$ cat src/rtl/clkgen_pkg.sv
// clkgen_pkg: shared types and helpers for the multi-channel clock generator.
// Optional build macro: CLKGEN_ALIGN_EN (see clkgen_multi).
package clkgen_pkg;

    // Request fields are sized for the largest supported configuration
    // (16 channels, 16-bit divide values).
    localparam int CHAN_W_MAX = 4;
    localparam int DIV_W_MAX  = 16;

    // A divide value of zero parks the channel low.
    localparam int DIV_OFF = 0;

    typedef struct packed {
        logic [CHAN_W_MAX-1:0] chan;
        logic [DIV_W_MAX-1:0]  div;
    } cfg_req_t;

    // Channel-select width: clog2(n), but never narrower than one bit.
    function automatic int chan_w(input int n);
        return (n <= 2) ? 1 : $clog2(n);
    endfunction

endpackage

$ cat src/rtl/clkgen_channel.sv
// clkgen_channel: one divided clock with half-period counter, 50% toggle,
// pre-rise enable strobe and a boundary flag telling the top when a new
// divide value may be loaded without cutting a half-period short.
module clkgen_channel
    import clkgen_pkg::*;
#(
    parameter int DW      = 8,
    parameter int DEF_DIV = 1
) (
    input  logic          clk,
    input  logic          reset,
    input  logic          load,
    input  logic [DW-1:0] load_div,
    input  logic          align,
    output logic          div_clk,
    output logic          clk_en,
    output logic          bnd
);

    logic [DW-1:0] cnt;
    logic [DW-1:0] div;
    logic          run;
    logic          wrap;

    assign run  = (div != DW'(DIV_OFF));
    assign wrap = (cnt == div - DW'(1));

    // Strobe precedes the rising edge; forced low while reset is held so the
    // reset state of the outputs is all-zero.
    assign clk_en = run && wrap && !div_clk && !reset;

    // Safe load point: channel idle, or the edge where div_clk falls.
    assign bnd = !run || (wrap && div_clk);

    // Counter / toggle / divide register; a load always restarts low at cnt 0.
    always_ff @(posedge clk) begin
        if (reset) begin
            div     <= DW'(DEF_DIV);
            cnt     <= '0;
            div_clk <= 1'b0;
        end else if (load) begin
            div     <= load_div;
            cnt     <= '0;
            div_clk <= 1'b0;
        end else if (run) begin
            if (align) begin
                cnt     <= '0;
                div_clk <= 1'b0;
            end else if (wrap) begin
                cnt     <= '0;
                div_clk <= ~div_clk;
            end else begin
                cnt <= cnt + DW'(1);
            end
        end
    end

endmodule

$ cat src/rtl/clkgen_multi.sv
// clkgen_multi: NCH programmable divided clocks with enable strobes.
// A single pending slot holds one accepted update until the target channel
// reaches a safe boundary. Define CLKGEN_ALIGN_EN to make every applied
// update also restart all running channels phase-aligned.
module clkgen_multi
    import clkgen_pkg::*;
#(
    parameter int  NCH     = 4,
    parameter int  DW      = 8,
    parameter int  DEF_DIV = 1,
    localparam int CW      = chan_w(NCH)
) (
    input  logic           clk,
    input  logic           reset,
    input  logic           cfg_valid,
    input  logic [CW-1:0]  cfg_chan,
    input  logic [DW-1:0]  cfg_div,
    output logic           cfg_ready,
    output logic           cfg_err,
    output logic [NCH-1:0] div_clk,
    output logic [NCH-1:0] clk_en,
    output logic           busy
);

    cfg_req_t       pend;
    logic           pend_vld;
    logic           err_q;
    logic           accept;
    logic           in_range;
    logic           apply;
    logic [NCH-1:0] bnd;
    logic [NCH-1:0] load;
    logic [NCH-1:0] align;
    logic           unused_div_bits;

    assign busy      = pend_vld;
    assign cfg_ready = !pend_vld;
    assign cfg_err   = err_q;
    assign accept    = cfg_valid && cfg_ready;
    assign in_range  = (32'(cfg_chan) < NCH);
    assign apply     = |load;

    // Divide bits above DW are carried by the request struct but never used.
    assign unused_div_bits = ^pend.div;

`ifdef CLKGEN_ALIGN_EN
    assign align = {NCH{apply}};
`else
    assign align = '0;
`endif

    // Pending slot and error pulse; out-of-range requests are dropped.
    always_ff @(posedge clk) begin
        if (reset) begin
            pend_vld <= 1'b0;
            pend     <= '0;
            err_q    <= 1'b0;
        end else begin
            err_q <= accept && !in_range;
            if (accept && in_range) begin
                pend_vld  <= 1'b1;
                pend.chan <= CHAN_W_MAX'(cfg_chan);
                pend.div  <= DIV_W_MAX'(cfg_div);
            end else if (apply) begin
                pend_vld <= 1'b0;
            end
        end
    end

    for (genvar i = 0; i < NCH; i++) begin : g_ch
        assign load[i] = pend_vld && (pend.chan == CHAN_W_MAX'(i)) && bnd[i];

        clkgen_channel #(
            .DW      (DW),
            .DEF_DIV (DEF_DIV)
        ) u_ch (
            .clk      (clk),
            .reset    (reset),
            .load     (load[i]),
            .load_div (DW'(pend.div)),
            .align    (align[i]),
            .div_clk  (div_clk[i]),
            .clk_en   (clk_en[i]),
            .bnd      (bnd[i])
        );
    end

endmodule

$ cat config.mk
export PLATFORM = asap7
export DESIGN_NAME = clkgen_multi
export DESIGN_NICKNAME = d
export VERILOG_FILES = /design/src/rtl/clkgen_pkg.sv /design/src/rtl/clkgen_channel.sv /design/src/rtl/clkgen_multi.sv
export SDC_FILE = /design/constraint.sdc
export NUM_CORES = 1
export LEC_CHECK = 0
export ABC_AREA = 0
export BUFFER_PORTS_ARGS = -buffer_cell BUFx2_ASAP7_75t_R
export CAP_MARGIN = 20
export CORE_ASPECT_RATIO = 0.9
export CORE_MARGIN = 2.5
export CORE_UTILIZATION = 65
export CORNER = WC
export CTS_CLUSTER_DIAMETER = 20
export DETAILED_ROUTE_END_ITERATION = 8
export HOLD_SLACK_MARGIN = 5.0
export PLACE_DENSITY = 0.92
export SLEW_MARGIN = 20
export SYNTH_ARGS = -nofsm -noshare
export SYNTH_HDL_FRONTEND = slang
export SYNTH_HIERARCHICAL = 1
export SYNTH_MINIMUM_KEEP_SIZE = 0
export SYNTH_SLANG_ARGS = --single-unit
$ cat constraint.sdc
# times in ps, capacitances in fF
create_clock -name clk -period 1080 [get_ports clk]
set_clock_uncertainty 5 [all_clocks]
set_input_delay 0 -clock clk [delete_from_list [all_inputs] [get_ports clk]]
set_output_delay 0 -clock clk [all_outputs]
set_load 0.5 [all_outputs]
==> results by group, run 1 <==
Critical path
  – Critical R2R Launch: g_ch[0].u_ch/div[1]
  – Cells on worst reg2reg path: 11
  – WS Path Type: flip-flop to flip-flop
  – Worst path slowest cell: DFFHQNx1
  – Reg2reg setup slack: slightly below 400 ps
  – Buffers & Inverters on Critical Path: 1
  – Max FO, Critical Path: 16
  – CP required: ~1100 ps
  – Worst Path Arrival: between 700 and 800 ps
  – Most common cell on crit path: AND3x1
  – R2r endpoint: g_ch[0].u_ch/div[4]
  – Delay-heaviest family, CP: simple AND/OR/NAND/NOR gates
  – CP endpoint kind: flip-flop
  – Critical path launch point type: flip-flop
  – Crit-path cells: AND3x1 -> AND3x1 -> XNOR2x1 -> AND5x2 -> AND2x4 -> AO21x1 -> AND2x2 -> AND3x1 -> INVx1 -> NAND2x1 -> OA211x2
  – CP max stage delay: approximately 110 ps

Timing
  – Final min period: between 600 and 700 ps
  – Final Hold Fails: 0
  – Post-route clock period utilization: between 60% and 70%
  – Final setup TNS: 0 ps
  – Worst slew pin tran: ~190 ps
  – Achievable clock frequency: 1.44 GHz
  – Final setup margin: ~390 ps
  – RSZ-0062 raised after global routing: false
  – Max_slew headroom: ~40%
  – Final Max Tran Viols: 0
  – Final number of setup-violating endpoints: 0

Layout
  – Final #Nets: just over 600
  – Sequential cell area: between 20 and 25 um2
  – Multi-input logic area: 41.3 um2
  – ANT cells: 0
  – Filler cell count in the final layout: just over 500
  – Area growth from synthesis to layout: 4.93%
  – Share of cells above drive strength 1: 33.3%

Logic synthesis
  – Synth Cell Area: 72.2 um2
  – Synth Area per Inst: 0.126 um2
  – #FFs+latches synth: between 70 and 80
  – Async SR Flop Fraction: 0%
  – Synth Flop Type: DFFHQNx1
  – Syn Inst Count: about 570
  – Unique masters post-synth: 33
  – Synth top area cells: DFFHQNx1, NAND2x1, OA211x2
  – Synth warn: 36
  – Post-synthesis sequential area ratio: a little under a third
  – Yosys top cell by area: DFFHQNx1
  – Synth cell count leaders: DFFHQNx1, NAND2x1, INVx1
  – Post-synth top area share: around a third
  – Count leader, synth: DFFHQNx1

Placed design
  – Port Buf Inserts: 22
  – Setup Slack @ Placement: 396 ps
  – Hpwl dp: 894 um
  – GPL Wtd Cong: 0.524

Detailed routing
  – Vias post-DR: between 4k and 5k
  – Drt pass-1 iters: 4
  – Routed Antenna Nets: 0
  – M3 wire len: between 600 and 700 um
  – Vias/cell: between 7 and 8
  – Total Wirelength: roughly 1.2 mm
  – DR iter-0 viols: between 70 and 80
  – DRC viols: 0
  – Routed WL per cell: ~1.8 um
  – M4 wire length: roughly 90 um
  – Top Layer Used: M5
  – M2 WL: around 450 um

Clock tree
  – Clock Root Buffer: BUFx4
  – CTS resizes: 0
  – Clk slew on worst S/H paths: between 30 and 40 ps
  – CTS buffer count: 9
  – Max Buffers Root-to-Sink: 2
  – H-tree levels: 3
  – Total clock sinks: 79
  – Clock latency on the worst-skew pair: approximately 95 ps
  – CTS tree: built

Global route
  – First-pass GRT wire length: approximately 2 mm
  – Largest net degree at the start of global routing: 21
  – Number of global-route vias before repair: about 4.5k
  – Gr usage total: under 10%
  – GR Overflow Total: 0

Hold path
  – Worst hold path cell count: 4
  – Hold Path Origin: reset
  – Hold Crit Endpoint: g_ch[3].u_ch/div[0]
  – Hold Path Class: primary input to flip-flop

Floorplanning
  – I/O pins: 24
  – Core Rows: 36
  – Initial Util: a little under 70%
  – Die Y: between 10 and 15 um
  – Die W: roughly 16 um
  – Die area: 242 um2
  – Core Footprint: roughly 110 um2

Power and ir drop
  – Power per standard cell area: between 2000 and 2500 nW/um2
  – Gate power share: between 20 and 30%
  – Register share of total power: 48.1%
  – Switching part of the total: between 20 and 30%
  – Internal power: between 0.1 and 0.15 mW
  – Switching power: ~0.046 mW
  – Worst vdd ir: ~1.7 mV
  – Lkg Pwr: 1020 nW
  – Clock Power Share: about 25%

Run
  – Max Cap Viol: 0

Outcome
  – Status: finished clean
metal layers:
| metal | vias to the layer above | track usage, % |
|---|---|---|
| M7 | - | 0 |
| M6 | 0 | 0 |
| M5 | 0 | 1.49 |
| M4 | 20 | 2.01 |
| M3 | 163 | 13.4 |
| M2 | 2646 | 12.2 |
| M1 | 1966 | - |
worst min-delay path, stage by stage:
cell and delay, ps:
BUFx2 23, BUFx2 47, BUFx2 47, AO21x1 29
flip-flops by register name (all words and copies together) (netlist names):
| signal | cells |
|---|---|
| g_ch.u_ch/cnt | 32 |
| g_ch.u_ch/div | 32 |
| pend | 10 |
| g_ch.u_ch/div_clk | 4 |
| busy | 1 |
final cells by class:
class                   instances  share of cell area [%]
tie cells                      25                    1.44
inverters                      56                    3.23
flip-flops and latches         79                    30.4
repair buffers                 58                    5.62
well taps                      72                    2.77
clock buffers                  15                    2.02
multi-input cells             377                    54.5
power groups by stage:
stage / Clock, mW / Combinational, mW / Sequential (mW)
global placement: 0 / 0.0399 / 0.0808
CTS: 0.0410 / 0.0429 / 0.0782
global route: 0.0432 / 0.0453 / 0.0784
detailed placement: 0 / 0.0407 / 0.0809
finish: 0.0408 / 0.0435 / 0.0782
floorplan: 0 / 0.0384 / 0.0802
stage by stage:
stage | area, um2 | utilization, % | cells | power (mW) | hold WS (ps)
2_1_floorplan | 73.2 | - | 595 | 0.119 | 3.77
3_3_place_gp | 71.5 | 66.8 | 631 | 0.121 | 50.8
3_5_place_dp | 71.5 | 66.8 | 631 | 0.122 | 51.1
4_1_cts | 75.6 | 70.6 | 680 | 0.162 | 20.8
5_1_grt | 75.7 | 70.7 | 682 | 0.167 | 19.8
6_report | 75.7 | 70.7 | 682 | 0.162 | 24.5
cell families (layout without fill, tap and decap cells):
kind of cell	after synthesis	count (layout)	synth area share, %
and+or+nand+nor	236	236	32.5
buffers and inverters	114	129	10.8
AOI/OAI and AO/OA	97	97	14.7
DFF	79	79	31.9
xor gates and xnor gates	44	44	9.94
other	1	25	0.0606
how the worst max path moves through the flow:
stage | endpoint | startpoint | slack [ps] | depth (start not counted)
final | g_ch[0].u_ch/div[4] | g_ch[0].u_ch/div[1] | 386 | 11
after global routing | g_ch[0].u_ch/div[4] | g_ch[0].u_ch/div[1] | 360 | 11
after CTS | g_ch[0].u_ch/div[6] | g_ch[0].u_ch/div[1] | 390 | 11
after detailed placement | g_ch[0].u_ch/div[6] | g_ch[0].u_ch/div[1] | 396 | 11
after global placement | g_ch[0].u_ch/div[6] | g_ch[0].u_ch/div[1] | 408 | 11
after floorplan | g_ch[0].u_ch/div[6] | g_ch[0].u_ch/div[1] | 400 | 14
repair_timing:
action	in CTS	in global routing
hold buffers	34	0
setup buffers	0	0
endpoints found under the hold margin	15	0
layout by cell type, fill, tap and decap left out, drive strengths merged:
| cell type | n |
|---|---|
| OR5 | 4 |
| NOR2 | 25 |
| OR3 | 20 |
| XOR2 | 20 |
| AND5 | 8 |
| NAND2 | 60 |
| XNOR2 | 24 |
| OR4 | 8 |
| AND2 | 11 |
| AND3 | 52 |
| OAI21 | 4 |
| OA211 | 43 |
| OA21 | 8 |
| AO221 | 1 |
| BUF | 73 |
| TIELO | 25 |
| NAND3 | 4 |
| OR2 | 16 |
| AO21 | 28 |
| AND4 | 24 |
| AOI211 | 4 |
| INV | 56 |
| AO32 | 4 |
| NOR3 | 4 |
| AOI21 | 5 |
| DFFHQN | 79 |
Note: power is estimated with default switching activity, not from simulation.
==> run 2: changes to the inputs <==
--- a/config.mk
+++ b/config.mk
@@ -5,17 +5,17 @@
 export SDC_FILE = /design/constraint.sdc
 export NUM_CORES = 1
 export LEC_CHECK = 0
-export ABC_AREA = 0
+export ABC_AREA = 1
 export BUFFER_PORTS_ARGS = -buffer_cell BUFx2_ASAP7_75t_R
 export CAP_MARGIN = 20
 export CORE_ASPECT_RATIO = 0.9
 export CORE_MARGIN = 2.5
-export CORE_UTILIZATION = 65
+export CORE_UTILIZATION = 57
 export CORNER = WC
 export CTS_CLUSTER_DIAMETER = 20
 export DETAILED_ROUTE_END_ITERATION = 8
 export HOLD_SLACK_MARGIN = 5.0
-export PLACE_DENSITY = 0.92
+export PLACE_DENSITY = 0.85
 export SLEW_MARGIN = 20
 export SYNTH_ARGS = -nofsm -noshare
 export SYNTH_HDL_FRONTEND = slang
==> constraint.sdc (replaced) <==
# times in ps, capacitances in fF
create_clock -name clk -period 580 [get_ports clk]
set_clock_uncertainty 5 [all_clocks]
set_input_delay 0 -clock clk [delete_from_list [all_inputs] [get_ports clk]]
set_output_delay 0 -clock clk [all_outputs]
set_load 0.5 [all_outputs]
==> run 2 against run 1 <==
  * The flow now finishes with violations (negative setup slack)
  * Die area increased by 30%
  * Design area up 45%
  * Clock power rose to 2.6 times the previous value
  * Register-to-register slack lost 390 ps
  * Global-route usage grew 0.42 points
  * Critical path type unchanged
==> results by group, run 2 <==
Outcome
  – Status: complete, but fails checks (was finished clean)
  – Failing checks: negative setup slack

Critical path
  – Critical R2R Launch: g_ch[1].u_ch/div[1] (was g_ch[0].u_ch/div[1])
  – CP endpoint kind: flip-flop (unchanged)
  – Cells on worst reg2reg path: 16 (was 11)
  – Reg2reg setup slack: -3 ps (was 386 ps)
  – Critical path launch point type: flip-flop (unchanged)
  – WS Path Type: flip-flop to flip-flop (unchanged)
  – R2r endpoint: g_ch[1].u_ch/div[5] (was g_ch[0].u_ch/div[4])
  – Most common cell on crit path: NAND2x1 (was AND3x1)
  – Max FO, Critical Path: 9 (was 16)
  – Worst Path Arrival: 654 ps (was 761 ps)
  – Crit-path cells: NAND2x2 -> NOR2x2 -> NAND2x1 -> NOR2x1 -> OAI21x1 -> NAND2x1 -> NOR2x1 -> NAND2x1 -> OAI21x1 -> NAND2x1 -> OR2x2 -> INVx3 -> BUFx6f -> INVx6 -> NAND2x1 -> OA211x2 (was AND3x1 -> AND3x1 -> XNOR2x1 -> AND5x2 -> AND2x4 -> AO21x1 -> AND2x2 -> AND3x1 -> INVx1 -> NAND2x1 -> OA211x2)
  – CP max stage delay: 102 ps (was 108 ps)
  – Worst path slowest cell: DFFHQNx1 (unchanged)
  – CP required: 652 ps (was 1147 ps)

Global route
  – First-pass GRT wire length: 2.71 mm (was 2.00 mm)
  – Number of global-route vias before repair: 6079 (was 4522)
  – GR Overflow Total: 0 (unchanged)
  – Largest net degree at the start of global routing: 22 (was 21)
  – Gr usage total: 6.48% (was 6.07%)

Detailed routing
  – DRC viols: 0 (unchanged)
  – Drt pass-1 iters: 4 (unchanged)
  – M4 wire length: 141 um (was 91 um)
  – M2 WL: 656 um (was 450 um)
  – Routed WL per cell: 1.74 um (was 1.79 um)
  – Routed Antenna Nets: 0 (unchanged)
  – M3 wire len: 931 um (was 659 um)
  – Total Wirelength: 1.75 mm (was 1.22 mm)
  – Vias post-DR: 6461 (was 4795)
  – Vias/cell: 6.42 (was 7.03)
  – DR iter-0 viols: 81 (was 79)

Placed design
  – Port Buf Inserts: 22 (unchanged)
  – Placed cell area: 99.3 um2 (was 71.5 um2)
  – Hpwl dp: 1.30 mm (was 894 um)
  – Setup Slack @ Placement: -13.2 ps (was 396 ps)
  – GPL Wtd Cong: 0.543 (was 0.524)

Logic synthesis
  – Synth Flop Type: DFFHQNx1 (unchanged)
  – Synth warn: 36 (unchanged)
  – Synth cell count leaders: NAND2x1, INVx1, NOR2x1 (was DFFHQNx1, NAND2x1, INVx1)
  – Synth top area cells: DFFHQNx1, NAND2x1, NOR2x1 (was DFFHQNx1, NAND2x1, OA211x2)
  – Synth Cell Area: 92.2 um2 (was 72.2 um2)
  – Syn Inst Count: 761 (was 571)
  – Unique masters post-synth: 26 (was 33)
  – Synth Area per Inst: 0.121 um2 (was 0.126 um2)
  – Async SR Flop Fraction: 0% (unchanged)
  – Yosys top cell by area: DFFHQNx1 (unchanged)
  – Post-synthesis sequential area ratio: 25.0% (was 31.9%)
  – #FFs+latches synth: 79 (unchanged)
  – Count leader, synth: NAND2x1 (was DFFHQNx1)
  – Post-synth top area share: 25.0% (was 31.9%)

Floorplanning
  – Die W: 18.4 um (was 16.1 um)
  – Die area: 314 um2 (was 242 um2)
  – Core Footprint: 155 um2 (was 107 um2)
  – Core Rows: 43 (was 36)
  – Die Y: 17.1 um (was 15.0 um)
  – I/O pins: 24 (unchanged)
  – Initial Util: 59.5% (was 67.4%)

Power and ir drop
  – Power per standard cell area: 3300 nW/um2 (was 2150 nW/um2)
  – Worst vdd ir: 1.89 mV (was 1.74 mV)
  – Lkg Pwr: 1640 nW (was 1020 nW)
  – Final Total Pwr: 0.363 mW (was 0.162 mW)

Timing
  – Achievable clock frequency: 1.72 GHz (was 1.44 GHz)
  – Final setup TNS: -3.96 ps (was 0 ps)
  – Final min period: 583 ps (was 694 ps)
  – Final Max Tran Viols: 0 (unchanged)
  – RSZ-0062 raised after global routing: true (was false)
  – Max_slew headroom: 52.1% (was 39.3%)
  – Final number of setup-violating endpoints: 3 (was 0)
  – WHS: 19.4 ps (was 24.5 ps)
  – Post-route clock period utilization: 100% (was 64.3%)
  – Worst slew pin tran: 153 ps (was 194 ps)
  – Final Hold Fails: 0 (unchanged)
  – Final setup margin: -2.63 ps (was 386 ps)

Clock tree
  – Clk slew on worst S/H paths: 35 ps (about the same)
  – Clock Root Buffer: BUFx4 (unchanged)
  – CTS buffer count: 9 (unchanged)
  – CTS tree: built (unchanged)
  – H-tree levels: 3 (unchanged)
  – Max Buffers Root-to-Sink: 2 (unchanged)
  – Total clock sinks: 79 (unchanged)
  – Clock latency on the worst-skew pair: 96 ps (was 95 ps)

Hold path
  – Hold Path Origin: reset (unchanged)
  – Hold Crit Endpoint: g_ch[1].u_ch/div_clk (was g_ch[3].u_ch/div[0])
  – Worst hold path cell count: 4 (unchanged)
  – Hold Path Class: primary input to flip-flop (unchanged)

Layout
  – Biggest regs: g_ch.u_ch/cnt: 32 flops, g_ch.u_ch/div: 32 flops, pend: 10 flops (unchanged)
  – Most frequent cells in the layout: BUFx2, NAND2x1, INVx1 (was DFFHQNx1, NAND2x1, BUFx2)
  – Most common cell after layout, fill and taps aside: BUFx2 (was DFFHQNx1)
  – ANT cells: 0 (unchanged)
  – Share of cells above drive strength 1: 43.3% (was 33.3%)
  – Filler cell count in the final layout: 667 (was 503)
  – Area growth from synthesis to layout: 19.4% (was 4.93%)
  – Final #Nets: 931 (was 619)
  – Post-route cell area: 110 um2 (was 75.7 um2)

Run
  – Max Cap Viol: 0 (unchanged)
## run 2: changes by cell type after synthesis, sizes merged, moves of 39 or more
cell,delta
NAND2,+76
NOR2,+74
INV,+49
OAI21,+44
AOI21,+41
OA21,+40
AND3,-39
## run 2: cell type report
| cell class | instances | area (um2) | area share [%] |
|---|---|---|---|
| repair buffers | 173 | 14.1 | 12.8 |
| tie cells | 13 | 0.569 | 0.516 |
| well taps | 86 | 2.51 | 2.28 |
| multi-input cells | 535 | 62.4 | 56.6 |
| clock buffers | 14 | 2.27 | 2.07 |
| repair inverters | 2 | 0.175 | 0.159 |
| flip-flops and latches | 79 | 23.0 | 20.9 |
| inverters | 105 | 5.07 | 4.61 |
## run 2: cell families (layout without fill, tap and decap cells)
| family | after synthesis | after routing | synth area share (%) |
|---|---|---|---|
| xor+xnor | 52 | 52 | 9.04 |
| compound gates | 160 | 160 | 19.5 |
| buf+inv | 146 | 294 | 9.71 |
| flops | 79 | 79 | 25.0 |
| simple gates | 323 | 323 | 36.7 |
| other cells | 1 | 13 | 0.0474 |
## run 2: power by group
group          switching (mW)  leakage (nW)  internal, mW  total [mW]
registers             0.00488           206         0.135       0.140
logic                  0.0637          1390        0.0522       0.117
clock network          0.0443          44.1        0.0614       0.106
total                   0.113          1640         0.248       0.363
## run 2: worst max-delay path by stage
stage	startpoint	endpoint	slack [ps]	depth (start not counted)
after floorplan	g_ch[1].u_ch/div[1]	g_ch[1].u_ch/cnt[0]	-25	16
after global placement	g_ch[1].u_ch/div[3]	g_ch[1].u_ch/cnt[2]	-5	14
after detailed placement	g_ch[2].u_ch/div[3]	g_ch[2].u_ch/div[6]	-13	14
after CTS	g_ch[0].u_ch/div[0]	g_ch[0].u_ch/div[6]	0.04	14
after global routing	g_ch[1].u_ch/div[2]	g_ch[1].u_ch/div[5]	-22	17
final	g_ch[1].u_ch/div[1]	g_ch[1].u_ch/div[5]	-3	16
## run 2: repair_timing
action / 4_1_cts / 5_1_grt
setup endpoints to repair: 29 / 53
hold endpoints to repair: 15 / 0
gates resized for setup: 10 / 49
cloned: 0 / 4
hold buffers: 33 / 0
pin swaps: 7 / 45
setup buffers: 3 / 35
## run 2: per-stage QoR
step                      util [%]  instances
after floorplan                  -        773
after global placement        64.1        918
after detailed placement      64.1        918
after CTS                     67.5        968
after global routing          71.1       1007
final                         71.1       1007
## run 2: critical path: cells and delay by family (launching register included)
| family | cells | cell delay (ps) |
|---|---|---|
| buffers and inverters | 3 | 68 |
| AO/OA/AOI/OAI | 3 | 94 |
| AND/OR/NAND/NOR | 10 | 290 |
| flip-flops | 1 | 102 |
## run 2: routing by layer
layer  track usage, %  part of all wire (%)  vias up
M2               13.5                    37     3519
M3               14.4                    53      248
M1                  -                     -     2673
M5               1.18                   1.4        0
M4               2.00                   8.0       21
M7                  0                     0        -
M6                  0                     0        0
